==> src/rtl/dp_share_arbiter_if.sv <==
// Requester-side handshake bundle for dp_share_arbiter.
// The arbiter uses the slave modport; requester logic uses the master modport.
interface dp_share_arbiter_if;
   logic [1:0]  req_valid;
   logic [1:0]  req_ready;
   logic [9:0]  req_A0;
   logic [8:0]  req_C0;
   logic [9:0]  req_A1;
   logic [8:0]  req_C1;
   logic [1:0]  rsp_valid;
   logic [10:0] rsp_data;

   modport master (
      output req_valid, req_A0, req_C0, req_A1, req_C1,
      input  req_ready, rsp_valid, rsp_data
   );

   modport slave (
      input  req_valid, req_A0, req_C0, req_A1, req_C1,
      output req_ready, rsp_valid, rsp_data
   );
endinterface

==> src/rtl/dp_share_arbiter.sv <==
// Round-robin owner of a shared fixed-latency datapath; one operation in flight.
// Optional DP_ARB_STATS_EN adds saturating per-requester accept counters.
module dp_share_arbiter #(
   parameter int unsigned LAT    = 2,
   parameter logic [8:0]  PARK_C = 9'd0
) (
   input  logic                clk,
   input  logic                rst,
   dp_share_arbiter_if.slave   bus,
   output logic [9:0]          dp_A,
   output logic [8:0]          dp_C,
   input  logic [10:0]         dp_out,
   output logic                busy
`ifdef DP_ARB_STATS_EN
   ,
   output logic [15:0]         gnt_cnt0,
   output logic [15:0]         gnt_cnt1
`endif
);

   typedef enum logic [1:0] {StIdle, StBusy, StResp} state_e;

   state_e      state_q, state_d;
   logic [3:0]  cnt_q, cnt_d;
   logic        owner_q, owner_d;
   logic        last_gnt_q, last_gnt_d;
   logic [9:0]  dp_a_q, dp_a_d;
   logic [8:0]  dp_c_q, dp_c_d;
   logic [10:0] rsp_data_q, rsp_data_d;
   logic        gnt;
   logic        accept;

   // Contested cycles alternate; an uncontested requester simply wins.
   assign gnt    = (bus.req_valid == 2'b11) ? ~last_gnt_q : bus.req_valid[1];
   assign accept = (state_q == StIdle) && (bus.req_valid != 2'b00);

   always_comb begin
      state_d       = state_q;
      cnt_d         = cnt_q;
      owner_d       = owner_q;
      last_gnt_d    = last_gnt_q;
      dp_a_d        = dp_a_q;
      dp_c_d        = dp_c_q;
      rsp_data_d    = rsp_data_q;
      bus.req_ready = 2'b00;
      unique case (state_q)
         StIdle: begin
            bus.req_ready[gnt] = bus.req_valid[gnt];
            if (accept) begin
               dp_a_d     = gnt ? bus.req_A1 : bus.req_A0;
               dp_c_d     = gnt ? bus.req_C1 : bus.req_C0;
               cnt_d      = 4'(LAT);
               owner_d    = gnt;
               last_gnt_d = gnt;
               state_d    = StBusy;
            end
         end
         StBusy: begin
            cnt_d = cnt_q - 4'd1;
            if (cnt_q == 4'd1) begin
               rsp_data_d = dp_out;
               // Park C so the datapath idles on its default branch during RESP.
               dp_c_d     = PARK_C;
               state_d    = StResp;
            end
         end
         StResp: begin
            state_d = StIdle;
         end
         default: begin
            state_d = StIdle;
         end
      endcase
   end

   always_ff @(posedge clk or posedge rst) begin
      if (rst) begin
         state_q    <= StIdle;
         cnt_q      <= 4'd0;
         owner_q    <= 1'b0;
         last_gnt_q <= 1'b1;
         dp_a_q     <= 10'd0;
         dp_c_q     <= PARK_C;
         rsp_data_q <= 11'd0;
      end else begin
         state_q    <= state_d;
         cnt_q      <= cnt_d;
         owner_q    <= owner_d;
         last_gnt_q <= last_gnt_d;
         dp_a_q     <= dp_a_d;
         dp_c_q     <= dp_c_d;
         rsp_data_q <= rsp_data_d;
      end
   end

   always_comb begin
      bus.rsp_valid = 2'b00;
      if (state_q == StResp) begin
         bus.rsp_valid[owner_q] = 1'b1;
      end
   end

   assign bus.rsp_data = rsp_data_q;
   assign dp_A         = dp_a_q;
   assign dp_C         = dp_c_q;
   assign busy         = (state_q != StIdle);

`ifdef DP_ARB_STATS_EN
   logic [15:0] gnt_cnt0_q, gnt_cnt1_q;

   always_ff @(posedge clk or posedge rst) begin
      if (rst) begin
         gnt_cnt0_q <= 16'd0;
         gnt_cnt1_q <= 16'd0;
      end else if (accept) begin
         if (!gnt && gnt_cnt0_q != 16'hFFFF) gnt_cnt0_q <= gnt_cnt0_q + 16'd1;
         if (gnt && gnt_cnt1_q != 16'hFFFF)  gnt_cnt1_q <= gnt_cnt1_q + 16'd1;
      end
   end

   assign gnt_cnt0 = gnt_cnt0_q;
   assign gnt_cnt1 = gnt_cnt1_q;
`endif

endmodule

==> src/flat_wrapper.sv <==
// flat-port wrapper written by rule: the top's interface ports become plain ports
module dp_share_arbiter_flat 
#(
   parameter int unsigned LAT    = 2,
   parameter logic [8:0]  PARK_C = 9'd0
)
  (clk, rst, dp_A, dp_C, dp_out, busy, bus_req_valid, bus_req_A0, bus_req_C0, bus_req_A1, bus_req_C1, bus_req_ready, bus_rsp_valid, bus_rsp_data);
  dp_share_arbiter_if bus_i ();
  input  logic clk;
  input  logic rst;
  output logic [9:0] dp_A;
  output logic [8:0] dp_C;
  input  logic [10:0] dp_out;
  output logic busy;
  input wire logic [$bits(bus_i.req_valid)-1:0] bus_req_valid;
  input wire logic [$bits(bus_i.req_A0)-1:0] bus_req_A0;
  input wire logic [$bits(bus_i.req_C0)-1:0] bus_req_C0;
  input wire logic [$bits(bus_i.req_A1)-1:0] bus_req_A1;
  input wire logic [$bits(bus_i.req_C1)-1:0] bus_req_C1;
  output wire logic [$bits(bus_i.req_ready)-1:0] bus_req_ready;
  output wire logic [$bits(bus_i.rsp_valid)-1:0] bus_rsp_valid;
  output wire logic [$bits(bus_i.rsp_data)-1:0] bus_rsp_data;
  assign bus_i.req_valid = bus_req_valid;
  assign bus_i.req_A0 = bus_req_A0;
  assign bus_i.req_C0 = bus_req_C0;
  assign bus_i.req_A1 = bus_req_A1;
  assign bus_i.req_C1 = bus_req_C1;
  assign bus_req_ready = bus_i.req_ready;
  assign bus_rsp_valid = bus_i.rsp_valid;
  assign bus_rsp_data = bus_i.rsp_data;
  dp_share_arbiter #(.LAT(LAT), .PARK_C(PARK_C)) u_core (.clk(clk), .rst(rst), .bus(bus_i), .dp_A(dp_A), .dp_C(dp_C), .dp_out(dp_out), .busy(busy));
endmodule
==> config.mk <==
export PLATFORM = ihp-sg13g2
export DESIGN_NAME = dp_share_arbiter_flat
export DESIGN_NICKNAME = d
export VERILOG_FILES = /design/src/rtl/dp_share_arbiter_if.sv /design/src/rtl/dp_share_arbiter.sv /design/src/flat_wrapper.sv
export SDC_FILE = /design/constraint.sdc
export NUM_CORES = 1
export LEC_CHECK = 0
export ABC_CLOCK_PERIOD_IN_PS = 1000
export BUFFER_PORTS_ARGS = -buffer_cell sg13g2_buf_4
export CAP_MARGIN = 20
export CORE_MARGIN = 25
export CORE_UTILIZATION = 44
export DETAILED_ROUTE_END_ITERATION = 8
export PLACE_DENSITY = 0.82
export SETUP_SLACK_MARGIN = 0.3
export SYNTH_ARGS = -nofsm -noshare
export SYNTH_HDL_FRONTEND = slang
export SYNTH_SLANG_ARGS = --single-unit
==> constraint.sdc <==
create_clock -name clk -period 1 [get_ports clk]
set_clock_uncertainty 0.05 [all_clocks]
set_input_delay 0.05 -clock clk [delete_from_list [all_inputs] [get_ports clk]]
set_output_delay 0.05 -clock clk [all_outputs]
set_load 0.01 [all_outputs]
==> flow_summary.ini, run 1 <==
[route]
drc_errors = 0
antenna_left = 0
via_per_inst = 5.77
vias = 1771
dr_wl_metal3_um = 3230
drt_wl_total_um = 10200
drtIter0Drc = 111
drt_pass1_iterations = 4
wl_per_cell_um = 33.1
metal4WireLength_um = 288
wl_metal2_um = 6640

[power_and_ir_drop]
cellPowerDensity_nw_per_um2 = 1290
p_leak_nw = 167
p_sw_mw = 1.96
seq_power_share = 0.472
total_power_mw = 7.16
p_comb_frac = 0.424
clkPwrFrac = 0.104
switching_share = 0.273
intPower_mw = 5.20
ir_drop_mv = 12.5

[finish]
drive_above_1_share = 0.508
fill_cells = 258
fin_util = 0.769
fin_area_um2 = 5530
final_nets = 356
multiInputGateArea_um2 = 1390
area_growth_pct = 65.2
final_cell_mix = 95 x buf_4, 32 x dfrbpq_1, 30 x mux2_1
layout_commonest_cell = buf_4
seqCellArea_um2 = 1870
antennaDiodeCount = 0

[setup_path]
cp_max_fo = 6
cp.arrival_ns = 1.15
worstPathRequired_ns = 1.06
r2r_slack_ns = -0.09
end_kind = register
path_class = register to register
critPathLaunchType = register

[synth]
synth_compound_area_frac = 0.0998
synth_fp_nets = 213
ys_types = 23
synth_area_um2 = 3350
synthCells = 160
synth_ff_type = dfrbpq_1
synth_comb_area_leader = multiplexers
ys_seq_area_frac = 0.556
synth_mux_area_frac = 0.216
synthSimpleGateAreaFrac = 0.0624
yosys_warnings = 1
ys_seq_elements = 38
avgSynthCellArea_um2 = 20.9
synth-xor-area-share = 0

[floorplan]
core_um2 = 7190
row_count = 22
start_util = 0.466
tap_cells = 0
ios = 88
die_w_um = 137
die_y_um = 137
dieArea_um2 = 18800

[grt]
grt_pass1_wl_um = 13800
grt_max_degree = 9
grt_pass1_vias = 1775
antenna_found_initial = 0
grt.overflow.total = 0
grt_usage = 0.0670

[timing]
finalHoldViolations = 0
tightestPinTransition_ns = 0.231
finalMaxSlewViolations = 0
rsz0062_at_grt = true
clock.fmax_mhz = 916
drv_fanout = 0
layout_setup_ws_ns = -0.0921
slew_headroom = 0.908
fin_hold_ws_ns = 0.00217
final.period_utilization = 1.09
finalSetupViolCount = 28
layout_min_cycle_time_ns = 1.09

[clock_network]
clock_path_buffers = 2
root_buffer = buf_4
numCtsBuffers = 9
clock_latency_ns = 0.22
clk_transition_reported_paths_ns = 0.04
hold_buffers = 11
clock-sinks = 38
cts_tree = built
h-tree-depth = 3

[placement]
gp_congestion = 0.493
portBuffers = 87
pre_cts_ws_ns = -0.0164
dp_hpwl_um = 7110
dpl-instance-area_um2 = 4780

[status]
violations = negative setup slack
status = finished with violations

[run]
drv_cap = 0

[hold_path]
hp-class = input pin to register
[Yosys cell counts, types with 2 or more instances]
cell type,n,share of area
a21o_1,12,0.046
buf_8,2,0.014
nand2_1,4,0.0087
nor2b_1,3,0.0081
o21ai_1,10,0.027
a21oi_1,10,0.027
mux2_2,9,0.054
nor3_1,4,0.011
inv_1,17,0.028
buf_4,2,0.0087
nor4_1,2,0.0065
mux2_1,30,0.16
dfrbpq_1,38,0.56
nor2_1,6,0.013
buf_1,3,0.0065
[layout make-up]
type                            count  area share
Multi-Input combinational cell     95       0.251
Timing Repair Buffer              140       0.358
Clock buffer                       13      0.0289
Clock inverter                      2     0.00197
Inverter                           19      0.0213
Sequential cell                    38       0.339
[metal layers]
layer   share of wire  GRT usage
Metal2           0.65      0.201
Metal3           0.32     0.0812
Metal4          0.028          0
Metal5              0          0
[kinds of logic (layout without fill, tap and decap cells)]
family | Yosys count | count (layout)
muxes | 39 | 39
DFF | 38 | 38
AOI/OAI and AO/OA | 32 | 32
buffers and inverters | 27 | 174
and+or+nand+nor | 24 | 24
[stage by stage]
step	setup TNS, ns	std cells
floorplan	0	160
detailed placement	-0.0654	263
finish	-0.908	307
global placement	-0.0461	263
CTS	-0.247	302
global route	-2.20	307
[sequential cells by signal, indices dropped and copies added (netlist names)]
name,count
u_core.bus.rsp_data,11
u_core.dp_A,10
u_core.dp_C,9
u_core.cnt_q,4
u_core.state_q,2
u_core.last_gnt_q,1
u_core.owner_q,1
[worst max-delay path: stages, from the launching register on]
cell and delay [ns]:
dfrbpq_2 0.20, or2_1 0.13, o21ai_1 0.21, buf_4 0.20, a21oi_2 0.07, a21o_1 0.12
[power groups by stage]
stage | logic [mW] | registers (mW) | clock network [mW]
finish | 3.04 | 3.38 | 0.746
global route | 3.23 | 3.43 | 0.811
detailed placement | 2.45 | 3.38 | 0
CTS | 2.83 | 3.35 | 0.742
floorplan | 1.22 | 3.41 | 0
global placement | 2.39 | 3.35 | 0
[final timing paths]
kind,start,to,cells past startpoint
max in group asynchronous,rst,u_core.bus.rsp_data[2]$_DFFE_PP0P_,3
min in group asynchronous,rst,u_core.bus.rsp_data[8]$_DFFE_PP0P_,2
min,bus_req_valid[0],u_core.last_gnt_q$_DFFE_PP1P_,3
min reg2reg,u_core.cnt_q[3]$_DFFE_PP0P_,u_core.cnt_q[3]$_DFFE_PP0P_,2
max,u_core.cnt_q[2]$_DFFE_PP0P_,u_core.dp_C[3]$_DFFE_PP0P_,5
max reg2reg,u_core.cnt_q[2]$_DFFE_PP0P_,u_core.dp_C[3]$_DFFE_PP0P_,5
[what timing repair did]
action / 4_1_cts / 5_1_grt
gates cloned: 0 / 0
setup buffers: 13 / 5
hold endpoints to repair: 12 / 1
pin swaps: 10 / 12
endpoints found under the setup margin: 43 / 43
resized for setup: 25 / 12
Note: power is estimated with default switching activity, not from simulation.
==> run 2, diff against run 1 <==
--- a/config.mk
+++ b/config.mk
@@ -12,6 +12,7 @@
 export CORE_UTILIZATION = 44
 export DETAILED_ROUTE_END_ITERATION = 8
 export PLACE_DENSITY = 0.82
+export RECOVER_POWER = 100
 export SETUP_SLACK_MARGIN = 0.3
 export SYNTH_ARGS = -nofsm -noshare
 export SYNTH_HDL_FRONTEND = slang
==> run 2 against run 1 <==
The run still ends with negative setup slack unresolved. Count of clock-buffer cells in the layout stayed put. Worst setup slack improved by 0.00097 ns. Final area fell by 3.8%. Critical path depth is the same. Clock power about the same. Via count up 1.1%. Combinational power is 11% lower. Sequential power fell by 1%. Total power fell by 5.1%. Utilization fell by 2.9 points. Cell count is the same. Die area did not move.
==> flow_summary.ini, run 2 (synthesis gave the netlist of run 1 again) <==
[status]
status = finished with violations
violations = negative setup slack

[timing]
clock.fmax_mhz = 916
finalMaxSlewViolations = 0
layout_min_cycle_time_ns = 1.09
slew_headroom = 0.906
layout_setup_ws_ns = -0.0911
rsz0062_at_grt = true
drv_fanout = 0
final.period_utilization = 1.09
finalHoldViolations = 0
tightestPinTransition_ns = 0.236
tns_ns = -0.826
finalSetupViolCount = 28

[finish]
drive_above_1_share = 0.388
final_nets = 356
area_growth_pct = 58.9
largest_register_ffs = 11
antennaDiodeCount = 0
final_cell_mix = 63 x buf_4, 54 x buf_1, 32 x dfrbpq_1
layout_commonest_cell = buf_4

[floorplan]
die_w_um = 137
die_y_um = 137
tap_cells = 0
dieArea_um2 = 18800
row_count = 22
start_util = 0.466
core_um2 = 7190
ios = 88

[setup_path]
worstPathRequired_ns = 1.06
r2r_start = u_core.cnt_q[2]$_DFFE_PP0P_
critPathMaxStageDelay_ns = 0.21
path_class = register to register
path_buf_inv = 1
end_kind = register
r2r_slack_ns = -0.09
critPathLaunchType = register
critPathSlowestCell = o21ai_1
rr_worst_depth = 5
cp.arrival_ns = 1.15
r2r-end = u_core.dp_C[3]$_DFFE_PP0P_
crit_chain = or2_1, o21ai_1, buf_4, a21oi_2, a21o_1
cp_max_fo = 6
cp_top_family = compound AO/OA/AOI/OAI gates

[clock_network]
clock-sinks = 38
clock_path_buffers = 2
clk_transition_reported_paths_ns = 0.04
cts_tree = built
clock_latency_ns = 0.22
numCtsBuffers = 9
root_buffer = buf_4
hold_buffers = 11
h-tree-depth = 3

[route]
metal4WireLength_um = 501
drc_errors = 0
wl_metal2_um = 6430
vias = 1790
dr_wl_metal3_um = 3260
drt_wl_total_um = 10200
antenna_left = 0
drt_pass1_iterations = 4
via_per_inst = 5.83
wl_per_cell_um = 33.2
drtIter0Drc = 126

[power_and_ir_drop]
p_leak_nw = 172
cellPowerDensity_nw_per_um2 = 1280
ir_drop_mv = 12.4

[hold_path]
min_from = bus_req_valid[0]
hold_depth = 3
whs_endpoint = u_core.last_gnt_q$_DFFE_PP1P_
hp-class = input pin to register

[grt]
grt_pass1_wl_um = 13800
grt_pass1_vias = 1775
grt.overflow.total = 0
grt_max_degree = 9
grt_usage = 0.0670
antenna_found_initial = 0

[placement]
portBuffers = 87
pre_cts_ws_ns = -0.0164
dp_hpwl_um = 7110
gp_congestion = 0.493

[run]
drv_cap = 0
[run 2: repair_timing]
action	in CTS	in global routing
hold endpoints to repair	12	1
pin swaps	10	12
setup buffers	13	5
endpoints found under the setup margin	43	43
resized for setup	25	12
[run 2: area by class of cell]
class                   count  area (um^2)
multi-input cells          95         1360
fillers                   285         1870
clock buffers              13          160
clock inverters             2         10.9
flip-flops and latches     38         1870
repair buffers            140         1790
inverters                  19          116
[run 2: per-stage QoR]
step	cells	utilization	total power [mW]	hold WS, ns	cell area, um^2
2_1_floorplan	160	-	4.62	0.131	3430
3_3_place_gp	263	0.666	5.74	0.194	4780
3_5_place_dp	263	0.666	5.83	0.196	4780
4_1_cts	302	0.758	6.92	-0.00724	5440
5_1_grt	307	0.740	7.11	-0.0187	5320
6_report	307	0.740	6.79	0.00222	5320
[run 2: metal layers]
metal	up-vias	global-route usage	part of all wire
Metal4	0	0	0.049
Metal2	862	0.201	0.63
Metal3	58	0.0812	0.32
Metal1	870	-	-
Metal5	-	0	0
[run 2: worst max path at each step]
stage	endpoint	cells past startpoint	slack (ns)	start
after floorplan	u_core.dp_A[1]$_DFFE_PP0P_	4	0.004	u_core.last_gnt_q$_DFFE_PP1P_
after global placement	u_core.dp_C[5]$_DFFE_PP0P_	5	-0.01	u_core.cnt_q[1]$_DFFE_PP0P_
after detailed placement	u_core.dp_C[1]$_DFFE_PP0P_	5	-0.02	u_core.cnt_q[1]$_DFFE_PP0P_
after CTS	bus_req_ready[0]	5	-0.03	u_core.last_gnt_q$_DFFE_PP1P_
after global routing	u_core.dp_C[3]$_DFFE_PP0P_	5	-0.15	u_core.cnt_q[2]$_DFFE_PP0P_
final	u_core.dp_C[3]$_DFFE_PP0P_	5	-0.09	u_core.cnt_q[2]$_DFFE_PP0P_
[run 2: power breakdown]
group,internal [mW],total (mW),switching (mW)
Sequential,3.07,3.34,0.266
Combinational,1.44,2.71,1.27
Clock,0.381,0.746,0.365
[run 2: tightest hold or removal path, cell delays in order]
cell,delay (ns)
buf_4,0.08
nand2_2,0.05
o21ai_1,0.06
==> run 3, diff against run 2 <==
--- a/config.mk
+++ b/config.mk
@@ -7,13 +7,12 @@
 export LEC_CHECK = 0
 export ABC_CLOCK_PERIOD_IN_PS = 1000
 export BUFFER_PORTS_ARGS = -buffer_cell sg13g2_buf_4
-export CAP_MARGIN = 20
+export CAP_MARGIN = 10
 export CORE_MARGIN = 25
 export CORE_UTILIZATION = 44
 export DETAILED_ROUTE_END_ITERATION = 8
 export PLACE_DENSITY = 0.82
 export RECOVER_POWER = 100
-export SETUP_SLACK_MARGIN = 0.3
 export SYNTH_ARGS = -nofsm -noshare
 export SYNTH_HDL_FRONTEND = slang
 export SYNTH_SLANG_ARGS = --single-unit
==> run 3 against run 2 <==
The run still ends with negative setup slack unresolved. Global-route usage is 0.54 points lower. Final area is 3.5% lower. Combinational power is 13% lower. Worst setup slack better by 0.039 ns. Via count is 8.4% lower. Maximum frequency is 3.7% higher. Clock power is 11% lower. Die area stayed put. Critical endpoint is now u_core.dp_A[7]$_DFFE_PP0P_.
==> flow_summary.ini, run 3 (synthesis gave the netlist of run 1 again) <==
[setup_path]
crit_start = u_core.last_gnt_q$_DFFE_PP1P_
cpMostUsedCell = buf_16
critPathMaxStageDelay_ns = 0.18
critPathSlowestCell = dfrbpq_1
critPathLaunchType = register
cp_max_fo = 8
crit_chain = o21ai_1, buf_8, buf_16, buf_16, mux2_2, mux2_1
r2r-end = u_core.dp_A[7]$_DFFE_PP0P_
path_class = register to register
rr_worst_depth = 6
worstPathRequired_ns = 1.06
r2r_slack_ns = -0.05
end_kind = register
cp.arrival_ns = 1.11
r2r_start = u_core.last_gnt_q$_DFFE_PP1P_

[hold_path]
min_from = bus_req_valid[0]
whs_endpoint = u_core.last_gnt_q$_DFFE_PP1P_
hold_depth = 3
hp-class = input pin to register

[finish]
final_nets = 354
drive_above_1_share = 0.302
layout_commonest_cell = buf_4
fin_cells = 301
antennaDiodeCount = 0
fill_cells = 316
multiInputGateArea_um2 = 1270
final_cell_mix = 66 x buf_4, 57 x buf_1, 35 x dfrbpq_1
seqCellArea_um2 = 1870
area_growth_pct = 53.4
fin_area_um2 = 5130
largest_register_ffs = 11

[clock_network]
root_buffer = buf_4
h-tree-depth = 3
hold_buffers = 11
cts_tree = built
clock-sinks = 38
numCtsBuffers = 9
clock_path_buffers = 2
clk_transition_reported_paths_ns = 0.04
clock_latency_ns = 0.23

[placement]
gp_congestion = 0.502
dp_hpwl_um = 6860
dpl-instance-area_um2 = 4840
placed_cells = 268
portBuffers = 87

[timing]
finalSetupViolCount = 14
layout_setup_ws_ns = -0.0525
finalHoldViolations = 0
tightestPinTransition_ns = 0.213
rsz0062_at_grt = true
clock.fmax_mhz = 950
slew_headroom = 0.915
final.period_utilization = 1.05
layout_min_cycle_time_ns = 1.05
drv_fanout = 0
finalMaxSlewViolations = 0

[power_and_ir_drop]
p_leak_nw = 177
switching_share = 0.255
seq_power_share = 0.522
p_comb_frac = 0.372
intPower_mw = 4.71
clkPwrFrac = 0.105
cellPowerDensity_nw_per_um2 = 1230
p_sw_mw = 1.61
ir_drop_mv = 5.91

[route]
wl_per_cell_um = 28.6
drc_errors = 0
via_per_inst = 5.45
drt_pass1_iterations = 4
drt_wl_total_um = 8620
antenna_left = 0
vias = 1639
drtIter0Drc = 91

[floorplan]
core_um2 = 7190
die_y_um = 137
tap_cells = 0
dieArea_um2 = 18800
row_count = 22
start_util = 0.466
ios = 88
die_w_um = 137

[status]
status = finished with violations
violations = negative setup slack

[grt]
grt_pass1_wl_um = 12600
antenna_found_initial = 0
grt.overflow.total = 0
grt_max_degree = 9
grt_pass1_vias = 1711
grt_usage = 0.0617

[run]
drv_cap = 0
run 3: power by group through the flow:
stage | Sequential [mW] | Clock, mW | Combinational, mW
finish | 3.30 | 0.666 | 2.35
global route | 3.35 | 0.746 | 2.59
CTS | 3.33 | 0.687 | 2.65
detailed placement | 3.35 | 0 | 2.52
global placement | 3.33 | 0 | 2.45
floorplan | 3.40 | 0 | 1.10
run 3: area by class of cell:
type / count / share of cell area
inverter: 19 / 0.0216
timing repair buffer: 138 / 0.339
sequential: 38 / 0.364
clock inverter: 2 / 0.00212
clock buffer: 9 / 0.0255
multi-input combinational: 95 / 0.248
run 3: layer usage:
metal / wire length (um) / track usage / share of wire / up-vias
Metal1: - / - / - / 855
Metal2: 5440 / 0.176 / 0.63 / 749
Metal3: 3040 / 0.0810 / 0.35 / 31
Metal4: 139 / 0.000708 / 0.016 / 4
Metal5: 4 / 0 / 0.00046 / -
run 3: worst max-delay path by stage:
stage / depth (start not counted) / endpoint
floorplan: 4 / u_core.dp_A[1]$_DFFE_PP0P_
global placement: 5 / u_core.dp_A[7]$_DFFE_PP0P_
detailed placement: 5 / u_core.dp_C[2]$_DFFE_PP0P_
CTS: 5 / bus_req_ready[0]
global route: 5 / bus_req_ready[0]
finish: 6 / u_core.dp_A[7]$_DFFE_PP0P_
run 3: timing repair:
action / 4_1_cts / 5_1_grt
setup buffers: 6 / 6
hold endpoints to repair: 11 / 1
gates resized for setup: 6 / 6
pin swaps: 8 / 6
setup endpoints to repair: 17 / 32
run 3: through the flow:
step / power, mW / worst slack (ns) / hold WS [ns] / util / setup TNS, ns
floorplan: 4.50 / 0.00393 / 0.128 / - / 0
detailed placement: 5.87 / -0.0100 / 0.195 / 0.674 / -0.0208
global placement: 5.79 / 0.0177 / 0.194 / 0.674 / 0
finish: 6.32 / -0.0525 / 0.00754 / 0.714 / -0.464
global route: 6.69 / -0.117 / -0.00485 / 0.714 / -1.31
CTS: 6.67 / -0.0738 / 0.00144 / 0.739 / -0.667
run 3: worst max-delay path: cells and delay by family (launching register included):
family / cells / cell delay, ns
AOI/OAI and AO/OA: 1 / 0.15
muxes: 2 / 0.28
buffers and inverters: 3 / 0.28
DFF: 1 / 0.18
